[src/rtl/scan_driver.sv]
// Seven-segment scan driver: time-multiplexes up to 8 digits onto a
// common-anode bank with per-slot anti-ghost blanking.
module scan_driver #(
    parameter int DIV       = 50000,
    parameter int BLANK_CYC = 500,
    parameter int NDIG      = 8
) (
    input  logic        clk,
    input  logic        nRst,
    input  logic        en,
    input  logic [31:0] digits,
    input  logic [7:0]  dp,
    input  logic [7:0]  blank,
    output logic [2:0]  sel,
    output logic        sel_n_en,
    output logic [7:0]  seg,
    output logic        frame_start
);

    localparam int CW = $clog2(DIV);
    localparam logic [CW-1:0] CNT_MAX = CW'(DIV - 1);
    localparam logic [2:0] SLOT_MAX = 3'(NDIG - 1);

    logic [CW-1:0] cnt_q, cnt_d;
    logic [2:0]    slot_q, slot_d;
    logic [31:0]   sh_digits_q, sh_digits_d;
    logic [7:0]    sh_dp_q, sh_dp_d;
    logic [7:0]    sh_blank_q, sh_blank_d;
    logic [2:0]    sel_q, sel_d;
    logic          sel_n_en_q, sel_n_en_d;
    logic [7:0]    seg_q, seg_d;
    logic          frame_start_q, frame_start_d;

    logic          in_show;
    logic          last_cyc;
    logic [3:0]    cur_digit;

    function automatic logic [6:0] glyph(input logic [3:0] v);
        logic [6:0] g;
        case (v)
            4'h0:    g = 7'h40;
            4'h1:    g = 7'h79;
            4'h2:    g = 7'h24;
            4'h3:    g = 7'h30;
            4'h4:    g = 7'h19;
            4'h5:    g = 7'h12;
            4'h6:    g = 7'h02;
            4'h7:    g = 7'h78;
            4'h8:    g = 7'h00;
            4'h9:    g = 7'h10;
            4'hA:    g = 7'h08;
            4'hB:    g = 7'h03;
            4'hC:    g = 7'h46;
            4'hD:    g = 7'h21;
            4'hE:    g = 7'h06;
            default: g = 7'h0E;
        endcase
        return g;
    endfunction

    // With no blanking window every cycle of the slot is display time.
    generate
        if (BLANK_CYC == 0) begin : g_no_blank
            assign in_show = 1'b1;
        end else begin : g_blank
            assign in_show = (cnt_q >= CW'(BLANK_CYC));
        end
    endgenerate

    assign last_cyc  = (slot_q == SLOT_MAX) && (cnt_q == CNT_MAX);
    assign cur_digit = sh_digits_q[{slot_q, 2'b00} +: 4];

    always_comb begin
        cnt_d         = cnt_q;
        slot_d        = slot_q;
        sh_digits_d   = sh_digits_q;
        sh_dp_d       = sh_dp_q;
        sh_blank_d    = sh_blank_q;
        sel_d         = 3'd0;
        sel_n_en_d    = 1'b1;
        seg_d         = 8'hFF;
        frame_start_d = 1'b0;

        if (!en) begin
            cnt_d  = '0;
            slot_d = 3'd0;
        end else if (cnt_q == CNT_MAX) begin
            cnt_d  = '0;
            slot_d = (slot_q == SLOT_MAX) ? 3'd0 : slot_q + 3'd1;
        end else begin
            cnt_d = cnt_q + 1'b1;
        end

        // Shadows only refresh between frames so a frame is never torn.
        if (!en || last_cyc) begin
            sh_digits_d = digits;
            sh_dp_d     = dp;
            sh_blank_d  = blank;
        end

        if (en) begin
            sel_d = slot_q;
        end
        sel_n_en_d    = ~(en & in_show & ~sh_blank_q[slot_q]);
        seg_d         = sel_n_en_d ? 8'hFF
                                   : {~sh_dp_q[slot_q], glyph(cur_digit)};
        frame_start_d = en && (slot_q == 3'd0) && (cnt_q == '0);
    end

    always_ff @(posedge clk) begin
        if (!nRst) begin
            cnt_q         <= '0;
            slot_q        <= 3'd0;
            sh_digits_q   <= digits;
            sh_dp_q       <= dp;
            sh_blank_q    <= blank;
            sel_q         <= 3'd0;
            sel_n_en_q    <= 1'b1;
            seg_q         <= 8'hFF;
            frame_start_q <= 1'b0;
        end else begin
            cnt_q         <= cnt_d;
            slot_q        <= slot_d;
            sh_digits_q   <= sh_digits_d;
            sh_dp_q       <= sh_dp_d;
            sh_blank_q    <= sh_blank_d;
            sel_q         <= sel_d;
            sel_n_en_q    <= sel_n_en_d;
            seg_q         <= seg_d;
            frame_start_q <= frame_start_d;
        end
    end

    assign sel         = sel_q;
    assign sel_n_en    = sel_n_en_q;
    assign seg         = seg_q;
    assign frame_start = frame_start_q;

endmodule

[config.mk]
export PLATFORM = ihp-sg13g2
export DESIGN_NAME = scan_driver
export DESIGN_NICKNAME = d
export VERILOG_FILES = /design/src/rtl/scan_driver.sv
export SDC_FILE = /design/constraint.sdc
export NUM_CORES = 1
export LEC_CHECK = 0
export BUFFER_PORTS_ARGS = -buffer_cell sg13g2_buf_2
export CAP_MARGIN = 20
export CORE_MARGIN = 30
export CORE_UTILIZATION = 55
export DETAILED_ROUTE_END_ITERATION = 7
export GPL_ROUTABILITY_DRIVEN = 0
export PLACE_DENSITY = 0.77
export SYNTH_ARGS = -nofsm -noshare
export SYNTH_HDL_FRONTEND = slang
export SYNTH_SLANG_ARGS = --single-unit
[constraint.sdc]
create_clock -name clk -period 1.7 [get_ports clk]
set_input_delay 0.085 -clock clk [delete_from_list [all_inputs] [get_ports clk]]
set_output_delay 0.085 -clock clk [all_outputs]
set_load 0.01 [all_outputs]
==> impl_metrics.py, run 1 <==
metrics = {
    "sta": {
        "hold_viol_final": 0,
        "period_share_pct": 90.61,
        "fin_crit_ns": 1.540,
        "rsz0062_at_grt": "no",
        "finalSetupTns_ns": 0,
        "max-slew-margin-rel_pct": 87.17,
        "fin_skew_ns": 0.008624,
        "drv_slew": 0,
        "tightestPinTransition_ns": 0.3217,
        "drv_fanout": 1,
        "fmax_ghz": 0.6492,
        "setup_viol": 0,
    },
    "min_path": {
        "hold_path_class": "in2reg",
    },
    "global_routing": {
        "use_metal3_pct": 9.193,
        "antenna_found_initial": 0,
        "grt-busiest-layer": "Metal2",
        "grt_max_degree": 17,
        "grt_pass1_vias": 2936,
        "grt_pass1_wl_um": 20370,
        "metal4_usage_pct": 0,
        "metal2_usage_pct": 17.06,
        "grt_overflow_total": 0,
        "grt_usage_pct": 6.342,
    },
    "yosys": {
        "ys_ff_latch": 80,
        "yosysWarnings": 1,
        "seq_area_frac_synth_pct": 57.26,
        "synthesis.instances": 297,
        "synth_top_area_share_pct": 57.26,
        "avgSynthCellArea_um2": 23.04,
        "synth_area_um2": 6844,
        "synth_top_cell_by_area": "dfrbpq_1",
        "synth_cell_types": 30,
        "synth_area_leaders": "dfrbpq_1, mux2_1, mux4_1",
    },
    "layout": {
        "post-route-util_pct": 75.32,
        "drive_gt1_share_pct": 17.44,
        "antenna_cells": 0,
        "syn2layout_area_growth_pct": 33.78,
        "fin_nets": 569,
        "nFillCells": 483,
    },
    "clock_tree": {
        "cts_setup_buffers": 0,
        "cts_root_buf": "buf_4",
        "htreeDepth": 4,
        "cts_tree": "built",
        "clk_path_buf_depth": 2,
        "clock_sinks": 80,
        "post_cts_resized": 0,
        "hold_buffers": 50,
        "numCtsBuffers": 17,
        "cts.clk_slew.worst_paths_ns": 0.03,
        "insertion_delay_ns": 0.34,
    },
    "detailed_routing": {
        "wl_per_cell_um": 25.12,
        "drcViolationCount": 0,
        "ant_nets": 0,
        "drt-pass1-iter-count": 4,
        "drt-total-wl_um": 12960,
        "drt_iter0_drc": 143,
        "vias": 2725,
        "vias_per_cell": 5.281,
    },
    "job": {
        "drv_cap": 0,
    },
    "die": {
        "taps": 0,
        "die_w_um": 171.6,
        "row_count": 29,
        "core_um2": 12150,
        "die_h_um": 171.6,
        "start_util_pct": 56.31,
        "die_area_um2": 29430,
        "ios": 64,
    },
    "power": {
        "powerDensity_nw_per_um2": 449.3,
        "clkPwrFrac_pct": 28.5,
        "p_sw_uw": 618.5,
        "p_comb_share_pct": 7.6,
        "pwr-share-seq_pct": 63.9,
        "p_int_mw": 3.495,
        "vdd_drop_max_uv": 9050,
        "leakagePower_nw": 261.8,
        "switching_share_pct": 15.04,
        "finalPower_mw": 4.114,
    },
    "critical_path": {
        "cp_data_arrival_time_ns": 1.74,
        "cp-end-kind": "register",
        "path_max_fanout": 8,
        "start_kind": "register",
        "worstSetupPathType": "reg2reg",
        "required_ns": 1.90,
    },
    "placement": {
        "hpwl_um": 9471,
        "port_buffers": 63,
    },
    "run_status": {
        "status": "complete, but fails checks",
        "violations": "fanout limit",
    },
}
-- worst paths after layout --
check	startpoint	endpoint	slack, ns	cells past startpoint
max	cnt_q[10]	sh_blank_q[5]	0.16	7
min	nRst	sel[2]	0.07	3
max reg2reg	cnt_q[10]	sh_blank_q[5]	0.16	7
min reg2reg	sh_dp_q[6]	sh_dp_q[6]	0.32	1
-- power groups by stage --
stage | logic (mW) | clock network, mW | registers, mW
final | 0.314 | 1.17 | 2.63
after CTS | 0.303 | 1.20 | 2.63
after global routing | 0.339 | 1.27 | 2.63
after global placement | 0.223 | 0 | 2.65
after floorplan | 0.179 | 0 | 2.63
after detailed placement | 0.231 | 0 | 2.65
-- flip-flops by register name (all words and copies together) (netlist names) --
signal and count:
cnt_q 16, frame_start 1, seg 8, sel 3, sel_n_en 1, sh_blank_q 8, sh_digits_q 32, sh_dp_q 8
slot_q 3
-- cell families after synthesis --
| family | count (synthesis) | synth area share (%) |
|---|---|---|
| multiplexers | 64 | 19.88 |
| flip-flops | 80 | 57.26 |
| AO/OA/AOI/OAI | 17 | 2.465 |
| XOR/XNOR | 19 | 4.030 |
| AND/OR/NAND/NOR | 94 | 11.85 |
| other | 1 | 0.1060 |
| buffers and inverters | 22 | 4.401 |
-- cell usage in the layout (no fill, tap or decap), drive strengths merged --
cell	netlist	routed
a21o	2	2
and2	5	5
or2	1	1
nor2	29	29
nor4	4	4
xnor2	11	11
buf	15	105
or3	1	1
nand4	7	7
nor3	7	7
nand2	17	17
nor2b	3	3
o21ai	8	8
and3	1	1
a22oi	1	1
nand2b	6	6
a221oi	1	1
mux2	54	54
dlygate4sd3	0	50
inv	7	7
a21oi	5	5
tiehi	1	80
dfrbpq	80	80
mux4	10	10
nand3	13	13
xor2	8	8
-- worst max-delay path, stage by stage, from the launching register on --
cell      delay [ns]
dfrbpq_1        0.21
nor4_1          0.22
nand2_1         0.10
nor4_2          0.15
nand4_1         0.15
and2_1          0.15
buf_1           0.21
mux2_1          0.21
-- synth_stat cells --
cell type	instances
dfrbpq_1	80
tiehi	1
a22oi_1	1
nand2_1	16
buf_4	5
mux2_1	54
inv_1	7
o21ai_1	8
nand4_1	7
nand2_2	1
nand3_1	13
xnor2_1	11
nor4_2	1
nor2b_1	3
buf_2	2
nor2_1	29
nand2b_1	6
buf_1	5
nor3_1	7
a21oi_1	5
a21o_1	2
mux4_1	10
buf_16	3
nor4_1	3
or3_1	1
a221oi_1	1
or2_1	1
and3_1	1
xor2_1	8
and2_1	5
-- metal layers --
layer / vias up / wire length [µm] / share of wire [%]
Metal5: - / 0 / 0
Metal4: 0 / 197 / 1.5
Metal3: 50 / 5213 / 40
Metal2: 1202 / 7552 / 58
Metal1: 1473 / - / -
-- cell type report --
class / instances / area [µm²] / share of cell area (%)
inverters: 7 / 38.10 / 0.4162
tie cells: 80 / 580.6 / 6.342
multi-input cells: 194 / 2616 / 28.58
flip-flops and latches: 80 / 3919 / 42.81
clock buffers: 17 / 391.9 / 4.281
repair buffers: 138 / 1609 / 17.58
-- per-stage QoR --
step                      std cells  setup WS [ns]  hold WS (ns)  cell area [µm²]
after global placement          449         0.1769        0.2763             7947
after global routing            516       0.002981       0.04632             9155
after floorplan                 376         0.2512        0.2162             7417
after detailed placement        449         0.1821        0.2779             7947
final                           516         0.1596       0.06765             9155
after CTS                       516         0.1604       0.04477             9155
Power figures use the tool's default switching activity.
==> run 2: changes to the inputs <==
==> constraint.sdc (replaced) <==
create_clock -name clk -period 1.7 [get_ports clk]
set_input_delay 0.17 -clock clk [delete_from_list [all_inputs] [get_ports clk]]
set_output_delay 0.17 -clock clk [all_outputs]
set_load 0.01 [all_outputs]
==> run 2 against run 1 <==
  * Sequential power barely moved
  * Global-route usage fell by 0.68 points
  * Utilization fell by 3.4 points
  * Clock skew rose by 0.0010 ns
  * Sequential share of layout area rose by 2.0 points
  * Setup slack improved by 0.012 ns
  * Worst hold slack got worse by 0.045 ns
  * Non-clock buffer count fell by 25
  * The run still ends with fanout limit unresolved
==> impl_metrics.py, run 2 (synthesis gave the netlist of run 1 again) <==
metrics = {
    "run_status": {
        "status": "complete, but fails checks",
        "violations": "fanout limit",
    },
    "layout": {
        "drive_gt1_share_pct": 18.33,
        "post-route-util_pct": 71.97,
        "top_register": "sh_digits_q",
        "syn2layout_area_growth_pct": 27.81,
        "fin_nets": 544,
        "layout_common_cells": "dfrbpq_1, tiehi, buf_2",
        "antenna_cells": 0,
        "largest_register_ffs": 32,
        "nFillCells": 527,
        "largestRegisters": "sh_digits_q (32), cnt_q (16)",
    },
    "placement": {
        "port_buffers": 63,
        "hpwl_um": 9471,
    },
    "sta": {
        "setup_viol": 0,
        "drv_fanout": 1,
        "fin_crit_ns": 1.529,
        "finalSetupTns_ns": 0,
        "drv_slew": 0,
        "tightestPinTransition_ns": 0.3247,
        "fmax_ghz": 0.6542,
        "hold_viol_final": 0,
        "fin_skew_ns": 0.009644,
        "period_share_pct": 89.91,
        "max-slew-margin-rel_pct": 87.05,
        "rsz0062_at_grt": "no",
    },
    "power": {
        "clkPwrFrac_pct": 28.8,
        "p_int_mw": 3.464,
        "vdd_drop_max_uv": 6379,
        "pwr-share-seq_pct": 64.4,
        "switching_share_pct": 15.02,
        "p_comb_share_pct": 6.7,
        "finalPower_mw": 4.077,
        "leakagePower_nw": 274.4,
        "p_sw_uw": 612.4,
        "powerDensity_nw_per_um2": 466.1,
    },
    "global_routing": {
        "grt_max_degree": 17,
        "antenna_found_initial": 0,
        "grt_pass1_vias": 2743,
        "grt_overflow_total": 0,
        "grt_usage_pct": 5.666,
        "grt_pass1_wl_um": 18160,
    },
    "critical_path": {
        "crit_buf_inv": 3,
        "crit_start": "slot_q[0]",
        "cp-end-kind": "register",
        "start_kind": "register",
        "cp_top_family": "compound AO/OA/AOI/OAI gates",
        "worst-r2r-setup-slack_ns": 0.17,
        "r2r-end": "seg[6]",
        "cp-endpoint": "seg[6]",
        "path_cells": "buf_8 -> buf_1 -> mux4_1 -> nand2b_1 -> a21oi_1 -> inv_1 -> a21oi_1 -> o21ai_1",
        "required_ns": 1.91,
        "reg2reg_depth": 8,
        "cp_slowest_cell": "dfrbpq_1",
        "cpMostUsedCell": "a21oi_1",
        "path_depth": 8,
        "worstSetupPathType": "reg2reg",
        "slowest_delay_ns": 0.37,
        "path_max_fanout": 8,
        "cp_data_arrival_time_ns": 1.74,
        "worstReg2RegStart": "slot_q[0]",
    },
    "clock_tree": {
        "numCtsBuffers": 17,
        "insertion_delay_ns": 0.34,
        "clock_sinks": 80,
        "cts_root_buf": "buf_4",
        "cts_setup_buffers": 0,
        "cts_tree": "built",
        "clk_path_buf_depth": 2,
        "htreeDepth": 4,
        "cts.clk_slew.worst_paths_ns": 0.03,
    },
    "detailed_routing": {
        "ant_nets": 0,
        "drt-pass1-iter-count": 4,
        "vias": 2609,
        "drcViolationCount": 0,
        "drt_iter0_drc": 161,
        "vias_per_cell": 5.314,
        "wl_per_cell_um": 24.83,
        "drt-total-wl_um": 12190,
    },
    "die": {
        "ios": 64,
        "die_w_um": 171.6,
        "start_util_pct": 56.31,
        "row_count": 29,
        "taps": 0,
        "die_h_um": 171.6,
        "core_um2": 12150,
        "die_area_um2": 29430,
    },
    "job": {
        "drv_cap": 0,
    },
    "min_path": {
        "hold_path_class": "in2reg",
    },
}
-- run 2: changes by cell type in the layout (fill, tap and decap cells not counted) --
cell / before / now
dlygate4sd3_1: 50 / 25
-- run 2: cell type report --
type	instances	area (µm²)	share of cell area, %
clock buffers	17	391.9	4.480
inverters	7	38.10	0.4356
multi-input cells	194	2616	29.91
flip-flops and latches	80	3919	44.80
tie cells	80	580.6	6.638
repair buffers	113	1201	13.73
-- run 2: stage by stage --
| step | hold WS [ns] | instance area, µm² | setup slack (ns) | cells |
|---|---|---|---|---|
| floorplan | 0.2945 | 7417 | 0.2512 | 376 |
| global placement | 0.3094 | 7947 | 0.1769 | 449 |
| detailed placement | 0.3116 | 7947 | 0.1821 | 449 |
| CTS | 0.001312 | 8339 | 0.1604 | 466 |
| global route | 0.0004488 | 8747 | 0.004567 | 491 |
| finish | 0.02292 | 8747 | 0.1715 | 491 |
-- run 2: worst min-delay path by stage --
stage / startpoint / endpoint / slack [ns] / cells past startpoint
final: en / cnt_q[0] / 0.02 / 3
after floorplan: cnt_q[0] / cnt_q[0] / 0.29 / 1
after CTS: digits[1] / sh_digits_q[1] / 0.001 / 2
after global routing: blank[4] / sh_blank_q[4] / 0.0004 / 2
after detailed placement: sh_blank_q[4] / sh_blank_q[4] / 0.31 / 1
after global placement: sh_dp_q[6] / sh_dp_q[6] / 0.31 / 1
-- run 2: power groups by stage --
| stage | sequential (mW) | clock, mW | combinational [mW] |
|---|---|---|---|
| after floorplan | 2.63 | 0 | 0.179 |
| final | 2.63 | 1.18 | 0.274 |
| after detailed placement | 2.65 | 0 | 0.231 |
| after global placement | 2.65 | 0 | 0.223 |
| after CTS | 2.63 | 1.20 | 0.232 |
| after global routing | 2.63 | 1.27 | 0.298 |
-- run 2: worst reg2reg max path, stage delays in order, from the launching register on --
cell and delay (ns):
dfrbpq_1 0.37, buf_8 0.17, buf_1 0.10, mux4_1 0.15, nand2b_1 0.09, a21oi_1 0.24
inv_1 0.12, a21oi_1 0.09, o21ai_1 0.07
-- run 2: what timing repair did --
item / 4_1_cts / 5_1_grt
gates resized for setup: 0 / 0
hold endpoints to repair: 0 / 25
hold buffers: 0 / 25
-- run 2: routing by layer --
metal | vias up | GRT usage (%) | wire length [µm] | share of wire (%)
Metal1 | 1422 | - | - | -
Metal2 | 1155 | 14.43 | 7008 | 57
Metal3 | 32 | 8.846 | 5051 | 41
Metal4 | 0 | 0 | 131 | 1.1
Metal5 | - | 0 | 0 | 0
==> run 3: changes to the inputs <==
- CORE_UTILIZATION: 55 -> 56
- PLACE_DENSITY: 0.77 -> 0.78
==> run 3 against run 2 <==
  * The flow still finishes with violations (fanout limit)
  * Utilization is 1.4 points lower
  * Die area is 1.2% lower
  * Sequential share of layout area is 1.3 points higher
  * Global-route usage is 0.18 points lower
  * Combinational power is 9.5% lower
  * Setup slack worse by 0.026 ns
  * Critical path type unchanged
  * Largest power group unchanged
  * Highest routed layer unchanged
==> impl_metrics.py, run 3 (synthesis gave the netlist of run 1 again) <==
metrics = {
    "run_status": {
        "status": "complete, but fails checks",
        "violations": "fanout limit",
    },
    "die": {
        "die_h_um": 170.6,
        "core_um2": 12050,
        "start_util_pct": 56.80,
        "taps": 0,
        "die_area_um2": 29090,
        "ios": 64,
        "die_w_um": 170.6,
        "row_count": 29,
    },
    "sta": {
        "fin_ws_ns": 0.1453,
        "finalSetupTns_ns": 0,
        "setup_viol": 0,
        "drv_slew": 0,
        "period_share_pct": 91.45,
        "fmax_ghz": 0.6432,
        "drv_fanout": 1,
        "hold_viol_final": 0,
        "whs_ns": 0.02427,
        "max-slew-margin-rel_pct": 86.24,
        "fin_crit_ns": 1.555,
        "rsz0062_at_grt": "no",
        "fin_skew_ns": 0.005554,
        "tightestPinTransition_ns": 0.3450,
    },
    "detailed_routing": {
        "drt_iter0_drc": 163,
        "drt-total-wl_um": 11640,
        "drcViolationCount": 0,
        "dr_wl_metal4_um": 226,
        "wl_metal3_um": 5122,
        "wl_per_cell_um": 24.49,
        "vias": 2488,
        "vias_per_cell": 5.238,
        "wl_metal2_um": 6287,
        "drt-pass1-iter-count": 4,
        "ant_nets": 0,
    },
    "power": {
        "switching_share_pct": 14.73,
        "p_int_mw": 3.445,
        "pwr-share-seq_pct": 65.0,
        "leakagePower_nw": 276.6,
        "vdd_drop_max_uv": 4736,
        "powerDensity_nw_per_um2": 475.5,
        "clkPwrFrac_pct": 28.8,
        "p_sw_uw": 595.0,
        "p_comb_share_pct": 6.1,
    },
    "layout": {
        "layout_common_cells": "dfrbpq_1, tiehi, buf_2",
        "syn2layout_area_growth_pct": 24.15,
        "top_register": "sh_digits_q",
        "final_cells": 475,
        "largestRegisters": "sh_digits_q (32), cnt_q (16)",
        "largest_register_ffs": 32,
        "multi_input_comb_area_um2": 2618,
        "antenna_cells": 0,
        "fin_nets": 528,
        "seqCellArea_um2": 3919,
        "nFillCells": 546,
        "drive_gt1_share_pct": 18.74,
    },
    "placement": {
        "pre_cts_slack_ns": 0.1185,
        "hpwl_um": 9355,
        "dp.cells": 447,
        "port_buffers": 63,
    },
    "clock_tree": {
        "cts.clk_slew.worst_paths_ns": 0.03,
        "numCtsBuffers": 17,
        "clock_sinks": 80,
        "clk_path_buf_depth": 2,
        "htreeDepth": 4,
        "cts_root_buf": "buf_4",
        "insertion_delay_ns": 0.33,
        "cts_setup_buffers": 0,
        "cts_tree": "built",
    },
    "critical_path": {
        "cp-endpoint": "sh_digits_q[4]",
        "reg2reg_depth": 8,
        "worst-r2r-setup-slack_ns": 0.15,
        "cp-end-kind": "register",
        "r2r-end": "sh_digits_q[4]",
        "path_max_fanout": 8,
        "path_cells": "nor4_1 -> nand2_1 -> nor4_2 -> nand4_1 -> and2_2 -> buf_2 -> buf_1 -> mux2_1",
        "start_kind": "register",
        "worstSetupPathType": "reg2reg",
        "cp_slowest_cell": "nor4_1",
        "required_ns": 1.92,
        "cp_data_arrival_time_ns": 1.77,
        "worstReg2RegStart": "cnt_q[10]",
        "slowest_delay_ns": 0.22,
        "crit_start": "cnt_q[10]",
    },
    "global_routing": {
        "grt_pass1_vias": 2622,
        "antenna_found_initial": 0,
        "grt_pass1_wl_um": 17350,
        "grt_max_degree": 17,
        "grt_usage_pct": 5.484,
        "grt_overflow_total": 0,
    },
    "job": {
        "drv_cap": 0,
    },
    "min_path": {
        "hold_path_class": "in2reg",
        "holdPathStages": 2,
    },
}
-- run 3: layout make-up --
cell class,instances,area share [%]
clock buffers,17,4.612
inverters,7,0.4484
multi-input cells,194,30.81
flip-flops and latches,80,46.12
tie cells,80,6.833
repair buffers,97,11.17
-- run 3: metal layers --
metal	vias up	part of all wire [%]	track usage, %
Metal4	0	1.9	0
Metal1	1389	-	-
Metal5	-	0	0
Metal2	1059	54	13.86
Metal3	40	44	8.638
-- run 3: timing repair --
| action | in CTS | in global routing |
|---|---|---|
| resized for setup | 0 | 1 |
| hold buffers | 0 | 11 |
| hold endpoints to repair | 0 | 11 |
| endpoints found under the setup margin | 0 | 8 |
-- run 3: critical path: cells and delay by family (launching register included) --
family	cells	cell delay [ns]
mux	1	0.18
buf+inv	2	0.28
simple gates	5	0.77
flops	1	0.21
-- run 3: through the flow --
step                      total power, mW  util [%]  area (µm²)
after floorplan                     2.813         -        7417
after global placement              2.870     65.64        7909
after detailed placement            2.881     65.76        7923
after CTS                           4.050     69.01        8315
after global routing                4.164     70.52        8497
final                               4.041     70.52        8497
-- run 3: power groups by stage --
stage          Combinational [mW]  Sequential, mW  Clock (mW)
5_1_grt                     0.270            2.63        1.26
3_5_place_dp                0.229            2.65           0
6_report                    0.248            2.63        1.16
3_3_place_gp                0.221            2.65           0
2_1_floorplan               0.179            2.63           0
4_1_cts                     0.230            2.63        1.19
-- run 3: how the worst min path moves through the flow --
stage                            to  slack [ns]       startpoint
finish              sh_digits_q[30]        0.02       digits[30]
global route          sh_blank_q[7]     -0.0004         blank[7]
CTS                   sh_blank_q[4]        0.01         blank[4]
detailed placement   sh_digits_q[8]        0.31   sh_digits_q[8]
global placement    sh_digits_q[31]        0.31  sh_digits_q[31]
floorplan                  cnt_q[0]        0.29         cnt_q[0]
